**src/rtl/if_fetch_buf_pkg.sv**
```systemverilog
// Shared defaults and types for the instruction-fetch prefetch stage.
// Widths here are defaults; the top and the buffer take them as overridable parameters.
package if_fetch_buf_pkg;

    localparam int unsigned DefAddrW     = 32;
    localparam int unsigned DefDataW     = 32;
    localparam int unsigned DefDepth     = 4;
    localparam int unsigned DefInstBytes = 4;
    localparam logic [DefAddrW-1:0] DefResetPc = '0;

    // Which source drives the next fetch address, highest priority last.
    typedef enum logic [1:0] {
        SrcHold,
        SrcAccept,
        SrcBrPred,
        SrcNew
    } addr_src_e;

    // A buffer entry is {pc, inst}.
    function automatic int unsigned entry_w(int unsigned addr_w, int unsigned data_w);
        return addr_w + data_w;
    endfunction

endpackage

```
**src/rtl/if_fetch_buf_fetch_fifo.sv**
```systemverilog
// Prefetch storage: DEPTH entries with push, pop, flush and a combinational head.
// Callers gate push/pop/flush with the global enable so the buffer freezes with the pipe.
module if_fetch_buf_fetch_fifo
    import if_fetch_buf_pkg::*;
#(
    parameter int unsigned DEPTH = DefDepth,
    parameter int unsigned WIDTH = entry_w(DefAddrW, DefDataW)
) (
    input  logic                     clk,
    input  logic                     rst,
    input  logic                     push,
    input  logic                     pop,
    input  logic                     flush,
    input  logic [WIDTH-1:0]         wdata,
    output logic [WIDTH-1:0]         head,
    output logic [$clog2(DEPTH):0]   count
);

    localparam int unsigned PtrW = $clog2(DEPTH);
    localparam int unsigned CntW = PtrW + 1;

    logic [WIDTH-1:0] mem [DEPTH];
    logic [PtrW-1:0]  head_ptr;
    logic [PtrW-1:0]  tail_ptr;
    logic [CntW-1:0]  cnt;

    always_ff @(posedge clk) begin
        if (rst) begin
            head_ptr <= '0;
            tail_ptr <= '0;
            cnt      <= '0;
            for (int i = 0; i < int'(DEPTH); i++) begin
                mem[i] <= '0;
            end
        end else if (flush) begin
            head_ptr <= '0;
            tail_ptr <= '0;
            cnt      <= '0;
        end else begin
            if (push) begin
                mem[tail_ptr] <= wdata;
                tail_ptr      <= tail_ptr + 1'b1;
            end
            if (pop) begin
                head_ptr <= head_ptr + 1'b1;
            end
            cnt <= cnt + CntW'(push) - CntW'(pop);
        end
    end

    assign head  = mem[head_ptr];
    assign count = cnt;

endmodule

```
**src/rtl/if_fetch_buf.sv**
```systemverilog
// Instruction-fetch stage: one outstanding icache request running ahead into a prefetch
// buffer, with ROB-cleaner and branch-prediction redirects that flush and re-target.
module if_fetch_buf
    import if_fetch_buf_pkg::*;
#(
    parameter int unsigned       ADDR_W     = DefAddrW,
    parameter int unsigned       DATA_W     = DefDataW,
    parameter int unsigned       DEPTH      = DefDepth,
    parameter logic [ADDR_W-1:0] RESET_PC   = ADDR_W'(DefResetPc),
    parameter int unsigned       INST_BYTES = DefInstBytes
) (
    input  logic                     clk,
    input  logic                     rst,
    input  logic                     rdy,

    output logic                     icache_en_o,
    output logic [ADDR_W-1:0]        icache_addr_o,
    input  logic                     icache_rdy_i,
    input  logic [DATA_W-1:0]        icache_data_i,

    output logic                     iq_valid_o,
    input  logic                     iq_ready_i,
    output logic [DATA_W-1:0]        iq_data_o,
    output logic [ADDR_W-1:0]        iq_pc_o,

    input  logic                     new_en_i,
    input  logic [ADDR_W-1:0]        new_pc_i,
    input  logic                     br_pred_en_i,
    input  logic [ADDR_W-1:0]        br_pred_pc_i,

    output logic [$clog2(DEPTH):0]   occupancy_o
);

    localparam int unsigned OccW    = $clog2(DEPTH) + 1;
    localparam int unsigned EntryW  = entry_w(ADDR_W, DATA_W);
    // Redirect targets are forced onto an instruction boundary.
    localparam logic [ADDR_W-1:0] AlignMask = ~(ADDR_W'(INST_BYTES) - ADDR_W'(1));

    logic              en_q, en_d;
    logic [ADDR_W-1:0] addr_q, addr_d;
    addr_src_e         src;
    logic              redirect;
    logic              push, pop, flush;
    logic [OccW-1:0]   occ, occ_next;
    logic [EntryW-1:0] head;

    always_comb begin
        src = SrcHold;
        if (new_en_i) begin
            src = SrcNew;
        end else if (br_pred_en_i) begin
            src = SrcBrPred;
        end else if (en_q && icache_rdy_i) begin
            src = SrcAccept;
        end
    end

    assign redirect = (src == SrcNew) || (src == SrcBrPred);
    assign flush    = rdy && redirect;
    assign push     = rdy && (src == SrcAccept);
    // A redirect voids any pop offered in the same cycle.
    assign pop      = rdy && !redirect && iq_valid_o && iq_ready_i;
    assign occ_next = occ + OccW'(push) - OccW'(pop);

    always_comb begin
        addr_d = addr_q;
        en_d   = occ_next < OccW'(DEPTH);
        unique case (src)
            SrcNew: begin
                addr_d = new_pc_i & AlignMask;
                en_d   = 1'b1;
            end
            SrcBrPred: begin
                addr_d = br_pred_pc_i & AlignMask;
                en_d   = 1'b1;
            end
            SrcAccept: addr_d = addr_q + ADDR_W'(INST_BYTES);
            SrcHold:   addr_d = addr_q;
        endcase
    end

    always_ff @(posedge clk) begin
        if (rst) begin
            en_q   <= 1'b0;
            addr_q <= RESET_PC;
        end else if (rdy) begin
            en_q   <= en_d;
            addr_q <= addr_d;
        end
    end

    if_fetch_buf_fetch_fifo #(
        .DEPTH (DEPTH),
        .WIDTH (EntryW)
    ) u_fifo (
        .clk   (clk),
        .rst   (rst),
        .push  (push),
        .pop   (pop),
        .flush (flush),
        .wdata ({addr_q, icache_data_i}),
        .head  (head),
        .count (occ)
    );

    assign icache_en_o   = en_q;
    assign icache_addr_o = addr_q;
    assign iq_valid_o    = occ != '0;
    assign iq_pc_o       = head[EntryW-1:DATA_W];
    assign iq_data_o     = head[DATA_W-1:0];
    assign occupancy_o   = occ;

endmodule
```
**config.mk**
```make
export PLATFORM = asap7
export DESIGN_NAME = if_fetch_buf
export DESIGN_NICKNAME = d
export VERILOG_FILES = /design/src/rtl/if_fetch_buf_pkg.sv /design/src/rtl/if_fetch_buf_fetch_fifo.sv /design/src/rtl/if_fetch_buf.sv
export SDC_FILE = /design/constraint.sdc
export NUM_CORES = 1
export LEC_CHECK = 0
export BUFFER_PORTS_ARGS = -buffer_cell BUFx4_ASAP7_75t_R
export CORE_ASPECT_RATIO = 0.9
export CORE_MARGIN = 3
export CORE_UTILIZATION = 55
export CORNER = BC
export CTS_BUF_LIST = BUFx8_ASAP7_75t_R
export DETAILED_ROUTE_END_ITERATION = 8
export PLACE_DENSITY = 0.81
export SYNTH_ARGS = -nofsm -noshare
export SYNTH_HDL_FRONTEND = slang
export SYNTH_SLANG_ARGS = --single-unit
```
**constraint.sdc**
```tcl
# times in ps, capacitances in fF
create_clock -name clk -period 330 [get_ports clk]
set_input_delay 66 -clock clk [delete_from_list [all_inputs] [get_ports clk]]
set_output_delay 66 -clock clk [all_outputs]
set_load 5 [all_outputs]
```
==> results of run 1 <==
[state kept, by name, indices dropped and copies added (netlist names), named ones only]
name	cells
icache_en_o	1
u_fifo.count	3
u_fifo.tail_ptr	2
u_fifo.head_ptr	2
u_fifo.mem	248
icache_addr_o	30
[what timing repair did]
| action | in CTS | in global routing |
|---|---|---|
| hold buffers | 0 | 0 |
| setup buffers | 0 | 3 |
| setup endpoints to repair | 0 | 32 |
| resized for setup | 0 | 1 |
[through the flow]
stage | cell area, um^2 | setup TNS [ps] | hold WS [ps]
6_report | 234 | -12.8 | 24.5
5_1_grt | 234 | -11.9 | 21.3
4_1_cts | 233 | 0 | 21.4
3_5_place_dp | 225 | 0 | 42.7
3_3_place_gp | 225 | 0 | 42.4
2_1_floorplan | 209 | 0 | 41.8
[metal layers]
| layer | global-route usage, % | up-vias | part of all wire (%) |
|---|---|---|---|
| M7 | 0 | - | 0 |
| M6 | 0 | 0 | 0 |
| M5 | 1.98 | 0 | 3.5 |
| M4 | 4.97 | 155 | 17 |
| M3 | 17.2 | 1272 | 44 |
| M2 | 21.4 | 8515 | 35 |
| M1 | - | 5940 | - |
[worst max-delay path, delay by kind of cell (launching register included)]
kind / cells / cell delay [ps]
DFF: 1 / 54
buffers and inverters: 2 / 51
AOI/OAI and AO/OA: 2 / 58
[area by class of cell]
type                    instances  area, um^2
clock inverters                12       0.554
well taps                     134        3.91
inverters                     172        7.54
flip-flops and latches        288        84.0
fillers                      1860         137
tie cells                       4       0.175
multi-input cells            1010         103
repair buffers                246        26.1
clock buffers                  46        8.05
[cells by family after synthesis]
family | after synthesis
other | 1
AOI/OAI and AO/OA | 654
and+or+nand+nor | 349
DFF | 288
adders and majority gates | 1
buffers and inverters | 359
xor gates and xnor gates | 6
[cells in the final DEF (no fill, tap or decap), types with 3 or more instances in the layout]
| master | netlist | final |
|---|---|---|
| XNOR2x2 | 6 | 6 |
| BUFx8 | 0 | 46 |
| OR2x2 | 12 | 12 |
| AND4x1 | 3 | 3 |
| TIELOx1 | 1 | 4 |
| AO21x1 | 201 | 201 |
| BUFx3 | 18 | 32 |
| INVx2 | 0 | 3 |
| OR5x1 | 3 | 3 |
| AO221x1 | 6 | 6 |
| DFFHQNx1 | 288 | 286 |
| OR4x1 | 16 | 13 |
| AO32x1 | 65 | 65 |
| BUFx6f | 3 | 16 |
| INVx1 | 172 | 181 |
| OR3x1 | 107 | 107 |
| NAND2x1 | 77 | 77 |
| AND5x1 | 4 | 4 |
| BUFx4 | 0 | 195 |
| NOR3x1 | 5 | 5 |
| OAI21x1 | 159 | 159 |
| AOI21x1 | 19 | 19 |
| AND3x1 | 38 | 37 |
| AOI211x1 | 11 | 11 |
| NOR2x1 | 66 | 66 |
| OA211x2 | 75 | 75 |
| OA21x2 | 107 | 107 |
| AOI221x1 | 6 | 6 |
| AND2x2 | 16 | 16 |
| OR4x2 | 0 | 3 |
[worst max path at each step]
stage                                           endpoint  slack [ps]  startpoint  cells after the start
after floorplan                 icache_en_o$_SDFFE_PP0P_          47    new_en_i                     11
after global placement    u_fifo.mem[2][7]$_SDFFCE_PN0P_          44         rdy                      7
after detailed placement  u_fifo.mem[2][7]$_SDFFCE_PN0P_          42         rdy                      7
after CTS                                     iq_pc_o[6]           2   flip-flop                      4
after global routing                          iq_pc_o[6]          -4   flip-flop                      5
final                                         iq_pc_o[6]          -4   flip-flop                      4
[report_power, final]
group          internal, W  leakage [nW]  total (W)  switching, W
clock network     0.000635          7.23    0.00111      0.000477
logic             0.000109           106   0.000241      0.000132
registers          0.00134          47.6    0.00136     0.0000258
total              0.00208           161    0.00272      0.000634
==> metrics.md, run 1 <==
| Metric | Value |
|---|---|
| Status | finished, violations left |
| Failing checks | setup timing |
| Syn_area_per_cell | around 0.13 um^2 |
| Leading register cell type out of synthesis | DFFHQNx1 |
| Fin util | 63.1% |
| Warnings, synthesis | 1 |
| Largest family of logic cells by synthesized area | compound AO/OA/AOI/OAI gates |
| Drc violations | 0 |
| WHS Endpoint | u_fifo.mem[3][23]$_DFFE_PP_ |
| Vias in the first global route | around 14000 |
| Site row count | between 60 and 70 |
| Final setup viols | 6 |
| Global-route wire length before repair | 7830 um |
| Post-synthesis xor/xnor area fraction | less than 1% |
| Final Total Pwr | about 0.0027 W |
| Startpoint types | flip-flop |
| Total number of vias | ~16000 |
| M2 Routed Length | about 1800 um |
| Reg2reg path depth | 5 |
| Critical Path RT | around 260 ps |
| Overflow after GRT | 0 |
| Post-DR wirelength/cell | between 2 and 3 um |
| Cell with the most instances after synthesis | DFFHQNx1 |
| Wirelength, routed | between 5000 and 6000 um |
| Simple-gate share of the synthesized area | 15.1% |
| Yosys top cell area share | 40.2% |
| H-tree depth | 2 |
| Post-DRT Antenna Nets | 0 |
| Clock Latency Late Sink | 61 ps |
| Max Transition Viols Final | 0 |
| DIE WIDTH | between 20 and 30 um |
| Top cells by area, synth | DFFHQNx1 40%, OAI21x1 8.9%, AO21x1 8.4%, BUFx2 5.8%, OA21x2 5.2% |
| Critical setup path kind | reg2out |
| Crit path DAT | approximately 270 ps |
| Synth area leader | DFFHQNx1 |
| Highest clock rate | between 2 and 3 GHz |
| Flops & latches, synth | between 200 and 300 |
| Hold path cells | 2 |
| CTS tree | built |
| Final hold violations | 0 |
| Synth top cells by count | 288 x DFFHQNx1, 201 x AO21x1, 172 x INVx1 |
| Hold path startpoint | icache_data_i[23] |
| M3 WL | ~2300 um |
| PnR worst setup slack | -3.53 ps |
| Fin cells | approximately 1900 |
| Mapped Cells | between 1500 and 2000 |
| Place WS | ~42 ps |
| IO buf count | slightly below 200 |
| Adder-Cell Fraction of Synth Area | 0.0977% |
| Clock skew | 3.54 ps |
| Clock transition at path regs | between 10 and 15 ps |
| Initial Util | 56.4% |
| P_leak | about 160 nW |
| Die Y-Extent | approximately 24 um |
| DP Wirelength | between 3000 and 4000 um |
| Full die area | 650 um^2 |
| Global placement routability congestion | 0.570 |
| Largest net degree at the start of global routing | 113 |
| Worst-path cell chain | BUFx24 -> OA211x2 -> AO21x1 -> BUFx4 |
| Clk sinks | roughly 290 |
| Max clock buf depth | 3 |
| Fraction of registers with async set/reset | 0% |
| Slew headroom | about a quarter |
| DR vias/cell | about 8.3 |
| CP max FO | between 70 and 80 |
| Post-Syn Area | roughly 210 um^2 |
| Slowest library cell on the worst path | DFFHQNx3 |
| Overall routing resource usage | 9.30% |
| Iteration count of the initial detailed-routing pass | 4 |
| RR Endpoint | icache_addr_o[31]$_SDFFE_PP0P_ |
| Area Growth Syn to Fin | 11.8% |
| CP endpoint kind | primary output |
| Library cells used by synthesis | 35 |
| Hold crit path type | in2reg |
| Core area | ~370 um^2 |
| Register area share after synthesis | 40.2% |
| Inst Count DP | 1852 |
| Worst-Margin Slew | 244 ps |
| Iter 0 DRT Violations | roughly 400 |
| I/O Pins | ~200 |
| Register-to-register setup slack | roughly 48 ps |
| Tcrit/Tclk final | 101% |
| Origin of the critical flop-to-flop path | icache_addr_o[4]$_SDFFE_PP0P_ |
| Post-synthesis compound-gate area fraction | 33.8% |
| PwrDens | between 10000 and 15000 nW/um^2 |
| M4 Routed Length | 905 um |
| IR drop worst, VDD | around 0.0048 V |
| Root Buffer | BUFx8 |
| CP peak stage delay | roughly 54 ps |
| Layout Nets | 1861 |
| N_diodes | 0 |
| Min cycle time layout | 334 ps |
| CTS Buf Count | 35 |
| Max cap viols | 0 |
| Share of cells above drive strength 1 | 29.4% |
No activity file was read; power rests on OpenSTA's default activity.
==> run 2, diff against run 1 <==
Settings changed: ABC_CLOCK_PERIOD_IN_PS set to 330, SETUP_SLACK_MARGIN set to 2.0, SKIP_CTS_REPAIR_TIMING set to 1.
==> metrics.md, run 2 (synthesis gave the netlist of run 1 again) <==
| Metric | Value |
|---|---|
| Status | finished, final reports clean |
| Full die area | 650 um^2 (unchanged) |
| Most frequent cells in the layout | 286 x DFFHQNx1, 201 x AO21x1, 195 x BUFx4, 181 x INVx1, 159 x OAI21x1 |
| Share of cells above drive strength 1 | 29.4% (unchanged) |
| RSZ-0062 raised after global routing | yes |
| Iteration count of the initial detailed-routing pass | 4 (unchanged) |
| Tcrit/Tclk final | 99.5% (-1.6 points) |
| Total number of vias | 15900 (+0.23%) |
| Max reg flops | 248 (unchanged) |
| Global-route wire length before repair | 7830 um (unchanged) |
| CTS tree | built |
| Inst Count DP | 1852 (unchanged) |
| Slew headroom | 19.7% (-4.0 points) |
| M4 Routed Length | 886 um (-2.1%) |
| Fin cells | 1912 (unchanged) |
| Startpoint types | flip-flop |
| Vias in the first global route | 14000 (unchanged) |
| Worst-Margin Slew | 257 ps (+12.7 ps) |
| Critical Path RT | 264 ps (about the same) |
| Crit path DAT | 262 ps (-5 ps) |
| Final setup viols | 0 (-6) |
| DIE WIDTH | 26.5 um (unchanged) |
| Overflow after GRT | 0 (unchanged) |
| Buffer and inverter count on the worst path | 2 (unchanged) |
| Hold crit path type | in2reg |
| P_leak | 161 nW (about the same) |
| Final hold violations | 0 (unchanged) |
| Post-DR wirelength/cell | 2.73 um (+0.29%) |
| Initial Util | 56.4% (unchanged) |
| Max Transition Viols Final | 0 (unchanged) |
| Overall routing resource usage | 9.30% (unchanged) |
| Largest net degree at the start of global routing | 113 (unchanged) |
| Root Buffer | BUFx8 |
| Hold path startpoint | icache_data_i[30] |
| I/O Pins | 204 (unchanged) |
| Slowest library cell on the worst path | DFFHQNx3 |
| Drc violations | 0 (unchanged) |
| Clock Latency Late Sink | 61 ps (about the same) |
| CP max FO | 76 (unchanged) |
| Final Total Pwr | 0.00271 W (about the same) |
| Highest clock rate | 3.05 GHz (+1.6%) |
| Commonest non-fill, non-tap cell in the layout | DFFHQNx1 |
| PwrDens | 11600 nW/um^2 (about the same) |
| Min cycle time layout | 328 ps (-5.13 ps) |
| CP top delay family | compound AO/OA/AOI/OAI gates |
| Core area | 370 um^2 (unchanged) |
| DP Wirelength | 3540 um (unchanged) |
| Area Growth Syn to Fin | 11.8% (about the same) |
| Wirelength, routed | 5220 um (+0.29%) |
| Clock transition at path regs | 13 ps (about the same) |
| Worst-path cell chain | BUFx24 -> OA211x2 -> AO21x1 -> BUFx4 |
| Post-DRT Antenna Nets | 0 (unchanged) |
| Clock skew | 3.53 ps (-0.00797 ps) |
| Fin util | 63.1% (about the same) |
| Critical setup path kind | reg2out |
| DR vias/cell | 8.33 (+0.23%) |
| Layout Nets | 1861 (unchanged) |
| Largest register by flop count | u_fifo.mem |
| Die Y-Extent | 24.5 um (unchanged) |
| Clk sinks | 288 (unchanged) |
| Site row count | 67 (unchanged) |
| CTS Buf Count | 35 (unchanged) |
| CP endpoint kind | primary output |
| IO buf count | 195 (unchanged) |
| Global placement routability congestion | 0.570 (unchanged) |
| IR drop worst, VDD | 0.00483 V (about the same) |
| CP peak stage delay | 54 ps (about the same) |
| Max cap viols | 0 (unchanged) |
| H-tree depth | 2 (unchanged) |
| M2 Routed Length | 1830 um (+1.2%) |
| M3 WL | 2320 um (+0.65%) |
| Iter 0 DRT Violations | 394 (+1.0%) |
| N_diodes | 0 (unchanged) |
| Origin of the critical flop-to-flop path | icache_addr_o[4]$_SDFFE_PP0P_ |
| Hold Slack | 24.4 ps (-0.110 ps) |
| Max clock buf depth | 3 (unchanged) |
## run 2: changes by cell type in the layout (fill, tap and decap cells not counted)
| cell | delta |
|---|---|
| BUFx4f | +1 |
| BUFx3 | -1 |
## run 2: worst paths after layout
| path | end | depth (start not counted) | slack (ps) |
|---|---|---|---|
| max reg2reg | icache_addr_o[31]$_SDFFE_PP0P_ | 5 | 48 |
| max | iq_pc_o[6] | 4 | 2 |
| min | u_fifo.mem[3][30]$_DFFE_PP_ | 2 | 24 |
| min reg2reg | u_fifo.mem[0][36]$_SDFFCE_PN0P_ | 2 | 43 |
## run 2: metal layers
| metal | up-vias | global-route usage, % |
|---|---|---|
| M7 | - | 0 |
| M6 | 0 | 0 |
| M5 | 2 | 1.98 |
| M4 | 163 | 4.97 |
| M3 | 1245 | 17.2 |
| M2 | 8568 | 21.4 |
| M1 | 5940 | - |
## run 2: layout make-up
class	instances	area (um^2)
clock inverters	12	0.554
inverters	172	7.54
fillers	1860	137
tie cells	4	0.175
repair buffers	246	26.1
flip-flops and latches	288	84.0
multi-input cells	1010	103
clock buffers	46	8.05
well taps	134	3.91
## run 2: where the power goes
part	total, W	leakage, nW	internal, W	switching [W]
Sequential	0.00136	47.6	0.00134	0.0000259
Combinational	0.000241	106	0.000109	0.000132
Clock	0.00111	7.23	0.000635	0.000476
Total	0.00271	161	0.00208	0.000634
## run 2: metrics by stage
stage          area, um^2  worst slack, ps  TNS [ps]
6_report              234             1.60         0
5_1_grt               234            -4.86     -20.2
2_1_floorplan         209             46.9         0
4_1_cts               233             2.35         0
3_3_place_gp          225             43.6         0
3_5_place_dp          225             41.6         0
## run 2: worst reg2reg max path, stage delays in order, from the launching register on
cell and delay (ps):
DFFHQNx1 56, OR5x1 57, OR4x1 60, NOR3x1 46, AND5x1 38, AO221x2 17
